This run uses the ASAP7 PDK with modified .lib files. The gates' delay, capacitance and power values were changed, so the results differ from those of the original ASAP7. The other PDK files (.lef, .gds, wire RC) are unchanged.

File: src/rtl/tt_mult_pkg.sv
// Shared constants and state type for the ternary multiply sequencer.
// Widths here are fixed by the multiply core this block drives.
package tt_mult_pkg;

  localparam int IN_LEN    = 16;
  localparam int OUT_LEN   = 8;
  localparam int BIT_WIDTH = 8;
  localparam int CFG_W     = 8;

  localparam int PAIRS   = IN_LEN / 2;
  localparam int PAIR_W  = 2 * BIT_WIDTH;
  localparam int PTR_W   = $clog2(PAIRS);
  localparam int W_BITS  = 2 * IN_LEN * OUT_LEN;
  localparam int W_BEATS = W_BITS / CFG_W;
  localparam int BEAT_W  = $clog2(W_BEATS);

  typedef enum logic [1:0] {
    ST_IDLE,
    ST_LOAD_W,
    ST_FEED,
    ST_DRAIN
  } state_t;

endpackage

File: src/rtl/tt_mult_vec_buf.sv
// Two-bank ping-pong store for input vectors: one bank fills from the pins
// while the other is read by the sequencer, banks are used strictly in turn.
module tt_mult_vec_buf
  import tt_mult_pkg::*;
(
  input  logic              clk,
  input  logic              rst,
  input  logic              wr_en,
  input  logic [PAIR_W-1:0] wr_data,
  input  logic [PTR_W-1:0]  rd_phase,
  input  logic              rel,
  output logic [PAIR_W-1:0] rd_data,
  output logic              fill_free,
  output logic              run_full,
  output logic              next_full
);

  logic [PAIR_W-1:0] mem [2][PAIRS];
  logic              fill_bank;
  logic              run_bank;
  logic [PTR_W-1:0]  fill_ptr;
  logic [1:0]        full;
  logic              fill_done;
  logic [1:0]        rel_mask;
  logic [1:0]        set_mask;

  assign fill_done = wr_en && (fill_ptr == PTR_W'(PAIRS - 1));
  assign rel_mask  = rel ? (2'b01 << run_bank) : 2'b00;
  assign set_mask  = fill_done ? (2'b01 << fill_bank) : 2'b00;

  assign fill_free = !full[fill_bank];
  assign run_full  = full[run_bank];
  assign next_full = full[~run_bank];
  assign rd_data   = mem[run_bank][rd_phase];

  always_ff @(posedge clk) begin
    if (wr_en) begin
      mem[fill_bank][fill_ptr] <= wr_data;
    end
  end

  // Release clears before the fill sets, so a same-cycle release never
  // masks a bank that has just completed.
  always_ff @(posedge clk or posedge rst) begin
    if (rst) begin
      fill_bank <= 1'b0;
      run_bank  <= 1'b0;
      fill_ptr  <= '0;
      full      <= '0;
    end else begin
      full <= (full & ~rel_mask) | set_mask;
      if (wr_en) begin
        fill_ptr <= fill_done ? '0 : fill_ptr + 1'b1;
        if (fill_done) begin
          fill_bank <= ~fill_bank;
        end
      end
      if (rel) begin
        run_bank <= ~run_bank;
      end
    end
  end

endmodule

File: src/rtl/tt_mult_ctrl.sv
// Sequencer for the ternary matrix-vector core: byte-serial weight load,
// 8-cycle vector feed with zero-vector drain, and column result capture.
module tt_mult_ctrl
  import tt_mult_pkg::*;
(
  input  logic                 clk,
  input  logic                 rst,
  input  logic                 cfg_valid,
  input  logic [CFG_W-1:0]     cfg_data,
  output logic                 cfg_ready,
  input  logic                 in_valid,
  input  logic [PAIR_W-1:0]    in_data,
  output logic                 in_ready,
  output logic                 out_valid,
  output logic [BIT_WIDTH-1:0] out_data,
  output logic                 out_last,
  output logic                 w_loaded,
  output logic                 busy,
  output logic                 core_en,
  output logic [PAIR_W-1:0]    core_vec,
  output logic [W_BITS-1:0]    core_w,
  input  logic [BIT_WIDTH-1:0] core_vec_out
);

  state_t            state;
  state_t            state_nxt;
  logic [PTR_W-1:0]  phase;
  logic [PTR_W-1:0]  phase_nxt;
  logic [BEAT_W-1:0] beat_cnt;
  logic [PTR_W-1:0]  cap_cnt;
  logic              cap_active;
  logic              cfg_fire;
  logic              last_phase;
  logic              rel;
  logic              run_full;
  logic              next_full;
  logic [PAIR_W-1:0] rd_data;

  tt_mult_vec_buf u_vec_buf (
    .clk       (clk),
    .rst       (rst),
    .wr_en     (in_valid && in_ready),
    .wr_data   (in_data),
    .rd_phase  (phase),
    .rel       (rel),
    .rd_data   (rd_data),
    .fill_free (in_ready),
    .run_full  (run_full),
    .next_full (next_full)
  );

  assign cfg_ready  = (state == ST_IDLE) || (state == ST_LOAD_W);
  assign busy       = (state == ST_FEED) || (state == ST_DRAIN);
  assign core_en    = busy;
  assign core_vec   = (state == ST_FEED) ? rd_data : '0;
  assign cfg_fire   = cfg_valid && cfg_ready;
  assign last_phase = (phase == PTR_W'(PAIRS - 1));

  always_ff @(posedge clk or posedge rst) begin
    if (rst) begin
      state <= ST_IDLE;
      phase <= '0;
    end else begin
      state <= state_nxt;
      phase <= phase_nxt;
    end
  end

  // The phase counter wraps naturally, so back-to-back vectors and the
  // drain both restart from phase 0 without an explicit clear.
  always_comb begin
    state_nxt = state;
    phase_nxt = phase;
    rel       = 1'b0;
    case (state)
      ST_IDLE: begin
        if (cfg_fire) begin
          state_nxt = ST_LOAD_W;
        end else if (w_loaded && run_full && (beat_cnt == '0)) begin
          state_nxt = ST_FEED;
          phase_nxt = '0;
        end
      end
      ST_LOAD_W: begin
        if (cfg_fire && (beat_cnt == BEAT_W'(W_BEATS - 1))) begin
          state_nxt = ST_IDLE;
        end
      end
      ST_FEED: begin
        phase_nxt = phase + 1'b1;
        if (last_phase) begin
          rel = 1'b1;
          if (!next_full) begin
            state_nxt = ST_DRAIN;
          end
        end
      end
      ST_DRAIN: begin
        phase_nxt = phase + 1'b1;
        if (last_phase) begin
          state_nxt = ST_IDLE;
        end
      end
      default: state_nxt = ST_IDLE;
    endcase
  end

  // Beats shift in from the top so beat n ends up at bits [n*8 +: 8].
  always_ff @(posedge clk or posedge rst) begin
    if (rst) begin
      beat_cnt <= '0;
      w_loaded <= 1'b0;
      core_w   <= '0;
    end else if (cfg_fire) begin
      core_w   <= {cfg_data, core_w[W_BITS-1:CFG_W]};
      beat_cnt <= beat_cnt + 1'b1;
      if (beat_cnt == '0) begin
        w_loaded <= 1'b0;
      end
      if (beat_cnt == BEAT_W'(W_BEATS - 1)) begin
        w_loaded <= 1'b1;
      end
    end
  end

  // The window opens after each fed vector's last phase; a drain never
  // opens one, so its zero-vector result is skipped.
  always_ff @(posedge clk or posedge rst) begin
    if (rst) begin
      cap_active <= 1'b0;
      cap_cnt    <= '0;
      out_valid  <= 1'b0;
      out_data   <= '0;
      out_last   <= 1'b0;
    end else begin
      cap_active <= ((state == ST_FEED) && last_phase)
                    || (cap_active && (cap_cnt != PTR_W'(PAIRS - 1)));
      cap_cnt    <= cap_active ? cap_cnt + 1'b1 : '0;
      out_valid  <= cap_active;
      out_last   <= cap_active && (cap_cnt == PTR_W'(PAIRS - 1));
      if (cap_active) begin
        out_data <= core_vec_out;
      end
    end
  end

endmodule

File: config.mk
export PLATFORM = asap7
export DESIGN_NAME = tt_mult_ctrl
export DESIGN_NICKNAME = d
export VERILOG_FILES = /design/src/rtl/tt_mult_pkg.sv /design/src/rtl/tt_mult_vec_buf.sv /design/src/rtl/tt_mult_ctrl.sv
export SDC_FILE = /design/constraint.sdc
export NUM_CORES = 1
export LEC_CHECK = 0
export BUFFER_PORTS_ARGS = -buffer_cell BUFx2_ASAP7_75t_R
export CORE_MARGIN = 1
export CORE_UTILIZATION = 40
export CORNER = WC
export CTS_CLUSTER_DIAMETER = 25
export CTS_CLUSTER_SIZE = 30
export DETAILED_ROUTE_END_ITERATION = 8
export GPL_ROUTABILITY_DRIVEN = 1
export SKIP_LAST_GASP = 1
export SYNTH_ARGS = -nofsm -noshare
export SYNTH_HDL_FRONTEND = slang
export SYNTH_SLANG_ARGS = --single-unit
export WC_NLDM_LIB_FILES = /design/modified/asap7sc7p5t_AO_RVT_SS_nldm_211120.lib /design/modified/asap7sc7p5t_INVBUF_RVT_SS_nldm_220122.lib /design/modified/asap7sc7p5t_OA_RVT_SS_nldm_211120.lib /design/modified/asap7sc7p5t_SIMPLE_RVT_SS_nldm_211120.lib /design/modified/asap7sc7p5t_SEQ_RVT_SS_nldm_220123.lib
File: constraint.sdc
# times in ps, capacitances in fF
create_clock -name clk -period 1510 [get_ports clk]
set_input_delay 151 -clock clk [delete_from_list [all_inputs] [get_ports clk]]
set_output_delay 151 -clock clk [all_outputs]
set_load 1 [all_outputs]
File: asap7_excerpts/config.mk
# Excerpt of asap7/config.mk
# The design's config.mk overrides what is set with ?=.
export DONT_USE_CELLS          = *x1p*_ASAP7* *xp*_ASAP7*
export DONT_USE_CELLS          += SDF* ICG*
export MIN_ROUTING_LAYER       ?= M2
export MIN_CLK_ROUTING_LAYER   ?= M4
export MAX_ROUTING_LAYER       ?= M7
File: asap7_excerpts/tech.lef
# Excerpt of asap7/lef/asap7_tech_1x_201209.lef
LAYER M1
  TYPE ROUTING ;
  DIRECTION VERTICAL ;
  PITCH 0.036 ;
  WIDTH 0.018 ;
END M1
LAYER M2
  TYPE ROUTING ;
  DIRECTION HORIZONTAL ;
  WIDTH 0.018 ;
  PITCH 0.045 0.036 ;
END M2
LAYER M3
  TYPE ROUTING ;
  DIRECTION VERTICAL ;
  PITCH 0.036 ;
  WIDTH 0.018 ;
END M3
LAYER M4
  TYPE ROUTING ;
  DIRECTION HORIZONTAL ;
  PITCH 0.048 ;
  WIDTH 0.024 ;
END M4
LAYER M5
  TYPE ROUTING ;
  DIRECTION VERTICAL ;
  PITCH 0.048 ;
  WIDTH 0.024 ;
END M5
LAYER M6
  TYPE ROUTING ;
  DIRECTION HORIZONTAL ;
  PITCH 0.064 ;
  WIDTH 0.032 ;
END M6
LAYER M7
  TYPE ROUTING ;
  DIRECTION VERTICAL ;
  PITCH 0.064 ;
  WIDTH 0.032 ;
  TYPE ROUTING ;
  DIRECTION VERTICAL ;
END M7
# Excerpt of asap7/lef/asap7sc7p5t_28_R_1x_220121a.lef
SITE asap7sc7p5t
  CLASS CORE ;
  SIZE 0.054 BY 0.270 ;
END asap7sc7p5t
File: asap7_excerpts/setRC.tcl
# Excerpt of asap7/setRC.tcl
# Resistance in kohm and capacitance in fF, per um of wire. Final timing uses extracted values instead.
set_layer_rc -layer M2 -resistance 4.62311E-02 -capacitance 1.84542E-01
set_layer_rc -layer M3 -resistance 3.63251E-02 -capacitance 1.53955E-01
set_layer_rc -layer M4 -resistance 2.03083E-02 -capacitance 1.89434E-01
set_layer_rc -layer M5 -resistance 1.93005E-02 -capacitance 1.71593E-01
set_layer_rc -layer M6 -resistance 1.18619E-02 -capacitance 1.76146E-01
set_layer_rc -layer M7 -resistance 1.25311E-02 -capacitance 1.47030E-01
set_wire_rc -signal -resistance 3.23151E-02 -capacitance 1.73323E-01
set_wire_rc -clock -resistance 5.13971E-02 -capacitance 1.44549E-01
File: asap7_excerpts/modified/cells.lib
/* modified .lib (not the original values) */
/* An excerpt, not the whole library; the values are the modified ones that the flow read. It holds,
   for a selection of cell families, the type with the most instances after synthesis (run 1). Some
   cells of the worst setup path after synthesis (run 1) are included. Delay tables are given for
   some arcs of that path, cut to the rows and columns near its slews and loads. Of an arc's
   conditions, only those that set its delay on the path are kept. Further tables are examples, with
   their first few index points only. All files have the units and conditions of the first. Other
   cells, attributes and tables are omitted. */
/* /design/modified/asap7sc7p5t_AO_RVT_SS_nldm_211120.lib (modified) */
library (asap7sc7p5t_AO_RVT_SS_nldm_211120) {
  delay_model : table_lookup;
  capacitive_load_unit (1,ff);
  leakage_power_unit : "1pW";
  time_unit : "1ps";
  voltage_unit : "1V";
  nom_voltage : 0.63;
  lu_table_template (delay_template_7x7_x1) {
    variable_1 : input_net_transition;
    variable_2 : total_output_net_capacitance;
  }
  cell (AO21x1_ASAP7_75t_R) {
    area : 0.08748;
    leakage_power () {
      value : 3302.83;
    }
    pin (Y) {
      direction : output;
      function : "(A1 * A2) + (B)";
      max_capacitance : 46.08;
    }
    pin (A1) {
      direction : input;
      capacitance : 0.463055;
    }
    pin (A2) {
      direction : input;
      capacitance : 0.475427;
    }
    pin (B) {
      direction : input;
      capacitance : 0.476227;
    }
  }
  cell (AO33x2_ASAP7_75t_R) {
    area : 0.1458;
    pin (Y) {
      direction : output;
      function : "(A1 * A2 * A3) + (B1 * B2 * B3)";
      max_capacitance : 92.16;
      timing () {
        related_pin : "A3";
        timing_sense : positive_unate;
        timing_type : combinational;
        when : "(A1 * A2 * B1 * B2 * !B3)";
        cell_fall (delay_template_7x7_x1) {
          index_1 ("5, 10, 20, 40");
          index_2 ("1.44, 2.88");
          values ( \
            "47.7859, 52.7867", \
            "48.9606, 53.9914", \
            "51.0329, 56.0596", \
            "54.8185, 59.8384" \
          );
        }
      }
    }
    pin (A1) {
      direction : input;
      capacitance : 0.411442;
    }
    pin (A2) {
      direction : input;
      capacitance : 0.355567;
    }
    pin (A3) {
      direction : input;
      capacitance : 0.385898;
    }
    pin (B1) {
      direction : input;
      capacitance : 0.441135;
    }
    pin (B2) {
      direction : input;
      capacitance : 0.389155;
    }
    pin (B3) {
      direction : input;
      capacitance : 0.40782;
    }
  }
}
/* /design/modified/asap7sc7p5t_INVBUF_RVT_SS_nldm_220122.lib (modified) */
library (asap7sc7p5t_INVBUF_RVT_SS_nldm_211120) {
  lu_table_template (delay_template_7x7_x1) {
    variable_1 : input_net_transition;
    variable_2 : total_output_net_capacitance;
  }
  cell (BUFx2_ASAP7_75t_R) {
    area : 0.0729;
    leakage_power () {
      value : 2206.5;
    }
    pin (Y) {
      direction : output;
      function : "A";
      max_capacitance : 92.16;
      timing () {
        related_pin : "A";
        timing_sense : positive_unate;
        timing_type : combinational;
        cell_fall (delay_template_7x7_x1) {
          index_1 ("10, 20, 40");
          index_2 ("1.44, 2.88, 5.76");
          values ( \
            "16.4316, 19.0257, 23.4557", \
            "18.4567, 21.0599, 25.484", \
            "22.394, 25.0015, 29.408" \
          );
        }
      }
    }
    pin (A) {
      direction : input;
      capacitance : 0.4052;
    }
  }
  cell (BUFx3_ASAP7_75t_R) {
    area : 0.08748;
    pin (Y) {
      direction : output;
      function : "A";
      max_capacitance : 92.16;
      timing () {
        related_pin : "A";
        timing_sense : positive_unate;
        timing_type : combinational;
        cell_fall (delay_template_7x7_x1) {
          index_1 ("10, 20");
          index_2 ("2.88, 5.76, 11.52");
          values ( \
            "16.6984, 19.8569, 25.4527", \
            "18.7467, 21.913, 27.5134" \
          );
        }
      }
    }
    pin (A) {
      direction : input;
      capacitance : 0.470166;
    }
  }
  cell (INVx1_ASAP7_75t_R) {
    area : 0.04374;
    leakage_power () {
      value : 891.019;
    }
    pin (Y) {
      direction : output;
      function : "!A";
      max_capacitance : 46.08;
      timing () {
        related_pin : "A";
        timing_sense : negative_unate;
        timing_type : combinational;
        cell_rise (delay_template_7x7_x1) {
          index_1 ("5, 10");
          index_2 ("0.72, 1.44, 2.88");
          values ( \
            "7.65074, 11.2599, 18.3866", \
            "9.01323, 12.6473, 19.7821" \
          );
        }
      }
    }
    pin (A) {
      direction : input;
      capacitance : 0.497739;
    }
  }
}
/* /design/modified/asap7sc7p5t_OA_RVT_SS_nldm_211120.lib (modified) */
library (asap7sc7p5t_OA_RVT_SS_nldm_211120) {
  lu_table_template (delay_template_7x7_x1) {
    variable_1 : input_net_transition;
    variable_2 : total_output_net_capacitance;
  }
  power_lut_template (power_template_7x7_x1) {
    variable_1 : input_transition_time;
    variable_2 : total_output_net_capacitance;
  }
  cell (OA211x2_ASAP7_75t_R) {
    area : 0.11664;
    pin (Y) {
      direction : output;
      function : "(A1 * B * C) + (A2 * B * C)";
      max_capacitance : 92.16;
      timing () {
        related_pin : "B";
        timing_sense : positive_unate;
        timing_type : combinational;
        when : "(A1 * A2 * C)";
        cell_fall (delay_template_7x7_x1) {
          index_1 ("5, 10, 20");
          index_2 ("1.44, 2.88");
          values ( \
            "43.1938, 48.2844", \
            "44.5825, 49.6872", \
            "47.2086, 52.3112" \
          );
        }
      }
    }
    pin (A1) {
      direction : input;
      capacitance : 0.475144;
    }
    pin (A2) {
      direction : input;
      capacitance : 0.505473;
    }
    pin (B) {
      direction : input;
      capacitance : 0.383189;
    }
    pin (C) {
      direction : input;
      capacitance : 0.393914;
    }
  }
  cell (OA21x2_ASAP7_75t_R) {
    area : 0.10206;
    leakage_power () {
      value : 5565.37;
    }
    pin (Y) {
      direction : output;
      function : "(A1 * B) + (A2 * B)";
      max_capacitance : 92.16;
      internal_power () {
        related_pin : "B";
        when : "(!A1 * A2)";
        rise_power (power_template_7x7_x1) {
          index_1 ("5, 10, 20");
          index_2 ("1.44, 2.88");
          values ( \
            "0.166561, 0.173878", \
            "0.164231, 0.17129", \
            "0.160295, 0.166687" \
          );
        }
      }
    }
    pin (A1) {
      direction : input;
      capacitance : 0.538655;
    }
    pin (A2) {
      direction : input;
      capacitance : 0.57007;
    }
    pin (B) {
      direction : input;
      capacitance : 0.558188;
    }
  }
}
/* /design/modified/asap7sc7p5t_SIMPLE_RVT_SS_nldm_211120.lib (modified) */
library (asap7sc7p5t_SIMPLE_RVT_SS_nldm_211120) {
  lu_table_template (delay_template_7x7_x1) {
    variable_1 : input_net_transition;
    variable_2 : total_output_net_capacitance;
  }
  power_lut_template (power_template_7x7_x1) {
    variable_1 : input_transition_time;
    variable_2 : total_output_net_capacitance;
  }
  cell (AND2x2_ASAP7_75t_R) {
    area : 0.08748;
    leakage_power () {
      value : 3026.34;
    }
    pin (Y) {
      direction : output;
      function : "(A * B)";
      max_capacitance : 92.16;
      timing () {
        related_pin : "A";
        timing_sense : positive_unate;
        timing_type : combinational;
        cell_rise (delay_template_7x7_x1) {
          index_1 ("5, 10");
          index_2 ("1.44, 2.88");
          values ( \
            "15.2991, 18.3667", \
            "16.07, 19.1361" \
          );
        }
      }
    }
    pin (A) {
      direction : input;
      capacitance : 0.483296;
    }
    pin (B) {
      direction : input;
      capacitance : 0.529619;
    }
  }
  cell (NAND2x1_ASAP7_75t_R) {
    area : 0.08748;
    leakage_power () {
      value : 1866.42;
    }
    pin (Y) {
      direction : output;
      function : "(!A) + (!B)";
      max_capacitance : 46.08;
      timing () {
        related_pin : "A";
        timing_sense : negative_unate;
        timing_type : combinational;
        cell_rise (delay_template_7x7_x1) {
          index_1 ("5, 10");
          index_2 ("0.72, 1.44");
          values ( \
            "14.3414, 18.8888", \
            "15.9167, 20.5032" \
          );
        }
      }
      internal_power () {
        related_pin : "B";
        rise_power (power_template_7x7_x1) {
          index_1 ("5, 10");
          index_2 ("0.72, 1.44");
          values ( \
            "0.261669, 0.269854", \
            "0.250923, 0.261171" \
          );
        }
      }
    }
    pin (A) {
      direction : input;
      capacitance : 0.841658;
    }
    pin (B) {
      direction : input;
      capacitance : 0.841244;
    }
  }
  cell (NOR2x1_ASAP7_75t_R) {
    area : 0.08748;
    leakage_power () {
      value : 1487.78;
    }
    pin (Y) {
      direction : output;
      function : "(!A * !B)";
      max_capacitance : 46.08;
      timing () {
        related_pin : "A";
        timing_sense : negative_unate;
        timing_type : combinational;
        cell_rise (delay_template_7x7_x1) {
          index_1 ("5, 10");
          index_2 ("0.72, 1.44");
          values ( \
            "7.25124, 9.6693", \
            "8.09994, 10.5359" \
          );
        }
      }
    }
    pin (A) {
      direction : input;
      capacitance : 0.874391;
    }
    pin (B) {
      direction : input;
      capacitance : 0.888758;
    }
  }
  cell (OR3x1_ASAP7_75t_R) {
    area : 0.08748;
    leakage_power () {
      value : 2115.06;
    }
    pin (Y) {
      direction : output;
      function : "(A) + (B) + (C)";
      max_capacitance : 46.08;
      timing () {
        related_pin : "C";
        timing_sense : positive_unate;
        timing_type : combinational;
        cell_fall (delay_template_7x7_x1) {
          index_1 ("10, 20");
          index_2 ("0.72, 1.44, 2.88");
          values ( \
            "33.6552, 37.8577, 44.7345", \
            "35.1802, 39.3762, 46.2378" \
          );
        }
      }
    }
    pin (A) {
      direction : input;
      capacitance : 0.598605;
    }
    pin (B) {
      direction : input;
      capacitance : 0.556884;
    }
    pin (C) {
      direction : input;
      capacitance : 0.557452;
    }
  }
  cell (TIEHIx1_ASAP7_75t_R) {
    area : 0.04374;
    leakage_power () {
      value : 2.36989;
    }
    pin (H) {
      direction : output;
      function : "1";
    }
  }
  cell (XNOR2x2_ASAP7_75t_R) {
    area : 0.16038;
    leakage_power () {
      value : 6920.72;
    }
    pin (Y) {
      direction : output;
      function : "(A * B) + (!A * !B)";
      max_capacitance : 92.16;
      timing () {
        related_pin : "A";
        timing_sense : positive_unate;
        timing_type : combinational;
        when : "B";
        cell_rise (delay_template_7x7_x1) {
          index_1 ("5, 10, 20");
          index_2 ("1.44, 2.88, 5.76");
          values ( \
            "19.9801, 23.6674, 30.0384", \
            "20.8092, 24.4979, 30.8696", \
            "22.4435, 26.1254, 32.499" \
          );
        }
      }
    }
    pin (A) {
      direction : input;
      capacitance : 1.07361;
    }
    pin (B) {
      direction : input;
      capacitance : 1.02196;
    }
  }
}
/* /design/modified/asap7sc7p5t_SEQ_RVT_SS_nldm_220123.lib (modified) */
library (asap7sc7p5t_SEQ_RVT_SS_nldm_220123) {
  lu_table_template (delay_template_7x7) {
    variable_1 : input_net_transition;
    variable_2 : total_output_net_capacitance;
  }
  power_lut_template (passive_power_template_7x1) {
    variable_1 : input_transition_time;
  }
  cell (DFFASRHQNx1_ASAP7_75t_R) {
    area : 0.37908;
    leakage_power () {
      value : 5365.88;
    }
    pin (QN) {
      direction : output;
      function : "IQN";
      max_capacitance : 46.08;
      timing () {
        related_pin : "CLK";
        timing_sense : non_unate;
        timing_type : rising_edge;
        cell_fall (delay_template_7x7) {
          index_1 ("5, 10");
          index_2 ("0.72, 1.44");
          values ( \
            "71.5073, 79.8316", \
            "73.1379, 81.4809" \
          );
        }
      }
    }
    pin (CLK) {
      direction : input;
      capacitance : 0.403603;
      internal_power () {
        when : "(!D * !RESETN * !SETN * !QN)";
        rise_power (passive_power_template_7x1) {
          index_1 ("5, 10, 20");
          values ( \
            "0.424536, 0.421392, 0.416412" \
          );
        }
      }
    }
    pin (D) {
      direction : input;
      capacitance : 0.490864;
    }
    pin (RESETN) {
      direction : input;
      capacitance : 0.654743;
    }
    pin (SETN) {
      direction : input;
      capacitance : 0.954561;
    }
    ff (IQN,IQNN) {
      clear : "!SETN";
      clocked_on : "CLK";
      next_state : "!D";
      preset : "!RESETN";
    }
  }
}
# results with the modified .lib
# After elaboration in Yosys (flattened, before gate mapping)
# Memory sizes are Yosys's and may differ from the RTL's.
# Index checks and enable logic that the tools add are counted.
# Widths: inputs -> output; s select.
# word_totals
latchBits	0
output_inout_bits	287
wordCells	104
romBits	0
inputBits	36
n_memories	1
ram_bits	256
regBits	288
# mem_list
name	depth	width	read_ports	rd_ports_with_merged_regs	write_ports	line_no	rtl
u_vec_buf.mem	2	128	1	0	1	tt_mult_vec_buf.sv:18	logic [PAIR_W-1:0] mem [2][PAIRS];
# classes
n_bitwise	7
mul	0
order_cmp	6
eq_ne	15
addsub	4
n_shift	2
div	0
mux	32
reduce_logical	23
# ops
op	n
$mux 128	1
$mux 16	4
$bmux 16 s3	1
$demux 16 s3	1
$mux 2	8
$mux 3	4
$mux 1	11
$logic_and 1x1->1	10
$add 3x1->3 const B	3
$eq 3x3->1 const B	3
$ge 4x4->1 const B	2
$ne 2x2->1 const B	4
$not 3->4	2
$pmux 2 s4	1
$lt 1x2->1 const B	3
$pmux 3 s2	1
$add 5x1->5 const B	1
$eq 5x5->1 const B	1
$logic_not 5->1	1
$reduce_and 5->1	1
$eq 2x2->1 const B	2
$lt 4x1->1 const B	1
$ne 2x1->1 const B	2
$reduce_and 2->1	2
other kinds (14)	19

# Logic depth before layout (Yosys ltp)
# Gate-level depths: netlist (run 1).
# depth
depth_word	7
ltp_mapped	9
depth_no_buf	5

# Cells and area by module
# Synthesis (run 1) repeated with hierarchy kept, for this count alone.
# hier_totals
cells_unflattened	2592
area_unflattened_um2	361.015
# by_module_without_submodules
module	area_per_inst_um2	seq_area_each_um2	cells_per_inst	n_inst
tt_mult_vec_buf	181.156	77.303	1378	1
tt_mult_ctrl	179.859	106.521	1214	1

# Worst setup path after synthesis (run 1)
# OpenSTA, ideal clock, no wires.
# synth_timing
path_type	register -> output
start	register phase[0]
end	output core_vec[7]
path_slack_ps	1086.8
arrival_ps	272.2
stages_incl_launch_ff	8
n_path_buf	4
required_time_ps	1359.0
cell_sequence	DFFASRHQNx1 > BUFx2 > BUFx3 > BUFx2 > OA211x2 > OR3x1 > AO33x2 > BUFx2
# synth_between
elab_chain_len	5
# synth_lines
item	line_no	rtl
from (decl)	tt_mult_ctrl.sv:27	logic [PTR_W-1:0] phase;
from (signal assigned)	tt_mult_ctrl.sv:65	phase <= phase_nxt;
$not 3->4 (implied by the code)	tt_mult_vec_buf.sv:34	assign rd_data = mem[run_bank][rd_phase];
$bmux 16 s3	tt_mult_vec_buf.sv:34	
$mux 16 (implied by the code) (2 in a row)	tt_mult_vec_buf.sv:34	
$mux 16	tt_mult_ctrl.sv:55	assign core_vec = (state == ST_FEED) ? rd_data : '0;
to (decl)	tt_mult_ctrl.sv:20	output logic [PAIR_W-1:0] core_vec,
# Every way passes these cells. The select of a mux whose other input is x is not followed.

# Worst setup path in the final report (run 1)
# layout_timing
start	register u_vec_buf.run_bank
end	output core_vec[1]
# layout_between
elab_chain_len	5
# layout_lines
item	line_no	rtl
from (decl)	tt_mult_vec_buf.sv:20	logic run_bank;
from (signal assigned)	tt_mult_vec_buf.sv:59	run_bank <= ~run_bank;
$mem_v2 2x128	-	
$bmux 16 s3	tt_mult_vec_buf.sv:34	
$mux 16 (implied by the code) (2 in a row)	tt_mult_vec_buf.sv:34	
$mux 16	tt_mult_ctrl.sv:55	
# Every way passes these cells. The select of a mux whose other input is x is not followed.

# Cells and area after synthesis (run 1), for the excerpt's cell types
# synth_cells_by_type
cell_type	n	area_um2
NAND2x1	552	48.289
OA21x2	537	54.806
INVx1	343	15.003
DFFASRHQNx1	288	109.175
BUFx2	177	12.903
AO21x1	107	9.360
AND2x2	87	7.611
OA211x2	62	7.232
BUFx3	32	2.799
NOR2x1	19	1.662
OR3x1	16	1.400
XNOR2x2	4	0.642
AO33x2	3	0.437
TIEHIx1	1	0.044
types not in the excerpt (14)	381	90.075
total	2609	361.438

# Worst setup path after synthesis (run 1), arc by arc
# OpenSTA, ideal clock, no wires.
# synth_path_start
path_type	register -> output
launch_clock_arrival_ps	0.0
# synth_path_arcs
cell_type	arc	edges	input_transition_ps	load_fF	cell_delay_ps	out_arrival_ps
DFFASRHQNx1	CLK -> QN	rise -> fall	0.0	0.41	66.2	66.2
BUFx2	A -> Y	fall -> fall	27.4	2.65	22.1	88.3
BUFx3	A -> Y	fall -> fall	11.7	7.98	22.4	110.7
BUFx2	A -> Y	fall -> fall	18.8	4.54	23.4	134.1
OA211x2	B -> Y	fall -> fall	16.6	0.56	43.2	177.3
OR3x1	C -> Y	fall -> fall	16.4	0.38	32.7	209.9
AO33x2	A3 -> Y	fall -> fall	11.8	0.41	45.7	255.6
BUFx2	A -> Y	fall -> fall	14.7	1.00	16.6	272.2
# synth_capture
arrival_ps	272.2
required_time_ps	1359.0
path_slack_ps	1086.8

# results with the modified .lib
==> results of run 1 <==
[worst max-delay path: stages, from the launching register on]
cell and delay [ps]:
DFFASRHQNx1 69, BUFx3 44, INVx3 69, BUFx3 57, OA211x2 67, OA21x2 30, OR4x1 45, AND3x1 19
BUFx2 17
[state kept, by name (all words and copies together), names as in the netlist]
register / count
beat_cnt: 5
cap_active: 1
cap_cnt: 3
core_w: 256
out_data: 8
out_last: 1
out_valid: 1
phase: 3
state: 2
u_vec_buf.fill_bank: 1
u_vec_buf.fill_ptr: 3
u_vec_buf.full: 2
u_vec_buf.mem: 256
u_vec_buf.run_bank: 1
w_loaded: 1
[layout make-up]
type,count,area share
well taps,278,0.02034
inverters,345,0.03809
flip-flops and latches,544,0.4613
multi-input cells,1498,0.3616
clock inverters,1,0.001390
clock buffers,34,0.01943
repair buffers,352,0.06623
tie cells,288,0.03161
[worst paths after layout]
check	endpoint	slack, ps
max reg2reg	state[1]	1061
max	core_vec[1]	823
min reg2reg	out_last	79
max in group asynchronous	core_w[118]	1210
min in group asynchronous	core_w[94]	117
min	out_last	79
[power breakdown]
group / total (mW) / internal, mW / switching [mW] / leakage [nW]
Combinational: 0.775 / 0.486 / 0.285 / 4200
Sequential: 1.31 / 1.20 / 0.103 / 2230
Clock: 0.226 / 0.126 / 0.0993 / 198
[metrics by stage]
stage	setup WS (ps)	util
finish	822.7	0.4428
global route	804.5	0.4428
CTS	840.9	0.4428
detailed placement	918.9	0.4336
global placement	925.7	0.4336
floorplan	370.5	-
[logic make-up after synthesis]
family,Yosys count
AOI/OAI and AO/OA,759
other,1
buffers and inverters,566
xor gates and xnor gates,8
DFF,544
and+or+nand+nor,731
[synthesized netlist by cell type, types with 2 or more instances]
master,n
OAI21x1,35
AO33x2,3
OR5x1,14
AO21x1,107
XNOR2x2,4
BUFx3,32
BUFx2,177
OA211x2,62
INVx2,2
NOR2x1,19
NAND2x1,552
AND5x1,2
INVx1,343
BUFx12f,8
DFFHQNx1,256
AO32x1,7
BUFx6f,4
OR4x1,12
OA21x2,537
AND2x2,87
NAND2x2,5
OR3x1,16
AOI22x1,8
AND3x1,12
DFFASRHQNx1,288
XOR2x2,4
OR2x2,12
[routing by layer]
layer,track usage,part of all wire
M7,0,0
M6,0,0
M5,0.01483,0.028
M4,0.02422,0.092
M3,0.1864,0.48
M2,0.2223,0.40
==> metrics, run 1 <==
Synth top area share=0.3021; Pre-antenna DRT Iters=4; post-synthesis cell type count=28; Worst-path clk slew=~19 ps; Placed Area=approximately 400 sq um; dpl hpwl=5.331 mm; Seq/Total Area, Yosys=0.5086; RSZ-0062 raised after global routing=false; gr ovfl total=0; Top FF cell, synth=DFFASRHQNx1; Crit. End Element=output pin; core area=about 900 sq um; PD cells=5793 mW/mm^2; TritonCTS clock tree=done; initial drt markers=650; Clock Latency Late Sink=around 70 ps; CP startpoint=u_vec_buf.run_bank; fin area=398.5 sq um; Root Buffer=BUFx8; Layout Skew=between 8 and 9 ps; hold slack=78.58 ps; adder-cell share of the synthesized area=0; Mapped Cells=2609; Leakage=6623 nW; Inst Count DP=between 3000 and 4000; Async S/R FF share, synth=0.5294; r2r startpoint=u_vec_buf.run_bank; Fmax achieved=1455 MHz; number of global-route vias before repair=approximately 21000; routed length per instance=about 2.4 um; worst slew pin tran=around 280 ps; Yosys top cell by area=DFFASRHQNx1; Num CTS Buffers=22; Startpoint Class=register; DRT Wirelength=approximately 8.1 mm; drc violations=0; Post-CTS Setup Repair Bufs=0; fin nets=3087; Worst VDD drop=roughly 1700 uV; Buffers on Ports=between 300 and 400; Rel. slew slack=0.1378; H-tree lvl count=1; CTS Hold Bufs=0; WL M2=between 3 and 4 mm; max-cap viol count=0; Final Setup Violations=0; Vias=between 20000 and 25000; XOR/XNOR Fraction of Synth Area=0.003550; layout filler cell count=4530; Mean Syn Cell Area=about 0.14 sq um; Placer Congestion=0.5535; largest net degree at the start of global routing=~140; Area Overhead vs Synth=10.24%; synthesized area=between 300 and 400 sq um; Fin Setup TNS=0 ps; Inserted Diodes=0; #FFs+latches synth=544; first-pass GRT wire length=roughly 12 mm; total power=roughly 2.3 mW; critical path class=register to output pin; Die ar.=between 0.001 and 0.0015 sq mm; CP Data Required Time=approximately 1400 ps; leading cell type in the layout, fill and taps excluded=NAND2x1; worst hold stages=2; Critical Path AT=around 540 ps; most frequent cells in the layout=NAND2x1, OA21x2, INVx1, BUFx2; Die Wd=about 32 um; non-filler cells, final=3340; row count=about 110; IO Count=323; Antenna Nets Post-Route=0; Clock Path Buffers=3; Ys Warns=1; routed wl M3=just under 4 mm; Crit Path Max Fanout=between 50 and 60; main combinational cell family by area after synthesis=compound AO/OA/AOI/OAI gates; Hold Vio Cnt, Final=0; Die Ht=~32 um; share of layout cells above drive strength 1=0.3609; routed vias/inst=about 7.1; type of the most critical hold path=register to register; storage element area=around 180 sq um; Post-CTS Resized=0; Overall Global Routing Usage=0.09163; Final Cycle Share=0.4551; status=completed; Synth area leaders=DFFASRHQNx1, DFFHQNx1, OA21x2; Initial Util=0.4017; final slew viol count=0; area of the multi-input gates=approximately 140 sq um; clk sinks=roughly 540; Compound-Gate Fraction of Synth Area=0.2155; Hold Startpoint=cap_cnt[2]; simple-gate area share of the yosys netlist=0.1795; wire length on M4=roughly 740 um; final worst path period need=687.3 ps; R2R depth=7
(Power assumes the default switching activity.)
==> run 2, diff against run 1 <==
Settings changed: ABC_AREA from default to 1.
Clock period 1510 ps to 650 ps, I/O delays scaled along.
# results with the modified .lib
==> run 2 against run 1 <==
Final cell count up 20%. Utilization shrank 0.36 points. Via count rose by 6.9%. Synthesized cell count increased by 23%. Sequential share of layout area fell by 5.8 points. Critical path depth grew 2. Sequential power up 120%. Clock skew rose by 1.4 ps. Global-route usage down 0.77 points. Critical endpoint is now core_vec[5]. Highest routed layer is now M6.
==> metrics, run 2 <==
status=completed; Yosys top cell by area=DFFASRHQNx1; Crit. End Element=output pin; CTS Hold Bufs=0; Post-CTS Resized=0; share of layout cells above drive strength 1=0.2375; Die Wd=around 34 um; largest net degree at the start of global routing=93; leading cell type in the layout, fill and taps excluded=NOR2x1; R2R depth=7; fin area=about 460 sq um; routed length per instance=2.097 um; Worst-path clk slew=approximately 18 ps; Post-synth top cells=NOR2x1, INVx1, AND2x2; adder-cell share of the synthesized area=0; area of the multi-input gates=about 190 sq um; IO Count=323; clk sinks=544; Num CTS Buffers=22; Post-Place Setup Slack=around 210 ps; DRT Wirelength=between 8 and 9 mm; Crit-path slowest cell=DFFASRHQNx1; H-tree lvl count=1; Rel. slew slack=0.1746; Top FF cell, synth=DFFASRHQNx1; type of the most critical hold path=input port to register; routed vias/inst=between 6 and 7; fin nets=3734; Placed Area=447.4 sq um; Fin Setup TNS=0 ps; gr ovfl total=0; Root Buffer=BUFx8; Synth area leaders=DFFASRHQNx1, NOR2x1, DFFHQNx1; Overall Global Routing Usage=0.08391; layout filler cell count=about 5400; CP cell instances=BUFx6f, BUFx3, NOR2x1, AOI21x1, NOR2x1, NOR3x1, NOR3x1, NOR2x1, NOR2x1, BUFx2; XOR/XNOR Fraction of Synth Area=0.002685; Critical Path AT=about 440 ps; Ys Warns=1; row count=~120; core area=0.001038 sq mm; Antenna Nets Post-Route=0; Final Setup Violations=0; Worst VDD drop=4300 uV; Area Overhead vs Synth=8.975%; number of global-route vias before repair=~23000; crit-path max cell delay=slightly below 80 ps; Layout Skew=~9.8 ps; #FFs+latches synth=between 500 and 600; initial drt markers=429; max-cap viol count=0; Largest regs=core_w x256, u_vec_buf.mem x256, out_data x8; Clock Path Buffers=3; Mapped Cells=~3200; main combinational cell family by area after synthesis=simple AND/OR/NAND/NOR gates; Clock Latency Late Sink=74 ps; Initial Util=0.4030; CP most frequent cell=NOR2x1; CP Buf/Inv Count=3; storage element area=183.8 sq um; critical path class=register to output pin; Vias=approximately 25000; post-route setup slack=between 100 and 150 ps; synthesized area=between 400 and 500 sq um; final worst path period need=507.4 ps; Buffers on Ports=322; Compound-Gate Fraction of Synth Area=0.08079; CP Depth=10; Startpoint Class=register; Seq/Total Area, Yosys=0.4396; Hold Vio Cnt, Final=0; Leakage=6466 nW; post-synthesis cell type count=27; final core occ=0.4392; worst hold stages=2; TritonCTS clock tree=done; Synth top area share=0.2611; CP Data Required Time=585 ps; first-pass GRT wire length=12.75 mm; Pre-antenna DRT Iters=4; Inserted Diodes=0; drc violations=0; final slew viol count=0; Fmax achieved=1971 MHz; Die Ht=around 34 um; Async S/R FF share, synth=0.5294; RSZ-0062 raised after global routing=false; most frequent cells in the layout=NOR2x1, INVx1, BUFx2, AND2x2; Worst path top cell family by delay=buffers and inverters; Post-CTS Setup Repair Bufs=0; worst slew pin tran=approximately 260 ps; Placer Congestion=about 0.54; Crit Path Max Fanout=between 80 and 90; Final Cycle Share=0.7807; simple-gate area share of the yosys netlist=0.3703; Die ar.=between 0.001 and 0.0015 sq mm; most numerous cell in the Yosys netlist=NOR2x1; Mean Syn Cell Area=around 0.13 sq um; dpl hpwl=~5.7 mm; PD cells=12390 mW/mm^2
## run 2: metrics by stage
step / std cells / hold slack, ps / power, mW
final: 4008 / 7.559 / 5.646
after global routing: 4008 / 0.5605 / 5.821
after CTS: 4007 / 0.3795 / 5.685
after detailed placement: 3971 / 70.19 / 5.170
after global placement: 3971 / 70.24 / 5.166
after floorplan: 3507 / 68.97 / 4.823
## run 2: routing by layer
metal	part of all wire	up-vias	wire length, um	track usage
M1	-	10120	-	-
M2	0.43	13950	3630	0.2134
M3	0.47	963	3916	0.1650
M4	0.081	197	682	0.02014
M5	0.020	2	169	0.01173
M6	0.00036	0	3	0
M7	0	-	0	0
## run 2: worst paths after layout
check | slack (ps) | end | start
setup / recovery | 143 | core_vec[5] | u_vec_buf.run_bank
hold / removal | 8 | out_data[3] | core_vec_out[3]
setup reg to reg | 210 | u_vec_buf.full[1] | u_vec_buf.fill_bank
hold reg to reg | 71 | u_vec_buf.mem[1][121] | u_vec_buf.mem[1][121]
max in group asynchronous | 467 | core_w[236] | rst
min in group asynchronous | 24 | out_data[6] | rst
## run 2: kinds of logic after synthesis
kind of cell           Yosys count
AND/OR/NAND/NOR               1547
buffers and inverters          774
XOR/XNOR                         7
flip-flops                     544
other                            1
AO/OA/AOI/OAI                  347
## run 2: where the power goes
| group | internal [mW] | switching, mW |
|---|---|---|
| combinational | 1.23 | 1.07 |
| clock | 0.285 | 0.237 |
| sequential | 2.63 | 0.185 |
| total | 4.15 | 1.49 |
## run 2: layout make-up
cell class | instances | area share
repair buffers | 350 | 0.05801
tie cells | 288 | 0.02764
inverters | 591 | 0.05737
multi-input cells | 1901 | 0.4164
clock inverters | 2 | 0.001632
well taps | 298 | 0.01907
flip-flops and latches | 544 | 0.4034
clock buffers | 34 | 0.01645
## run 2: worst register-to-register path: cells and delay by family (launching register included)
family,cells,stage delay (ps)
flops,1,141
simple gates,5,231
buf+inv,2,39
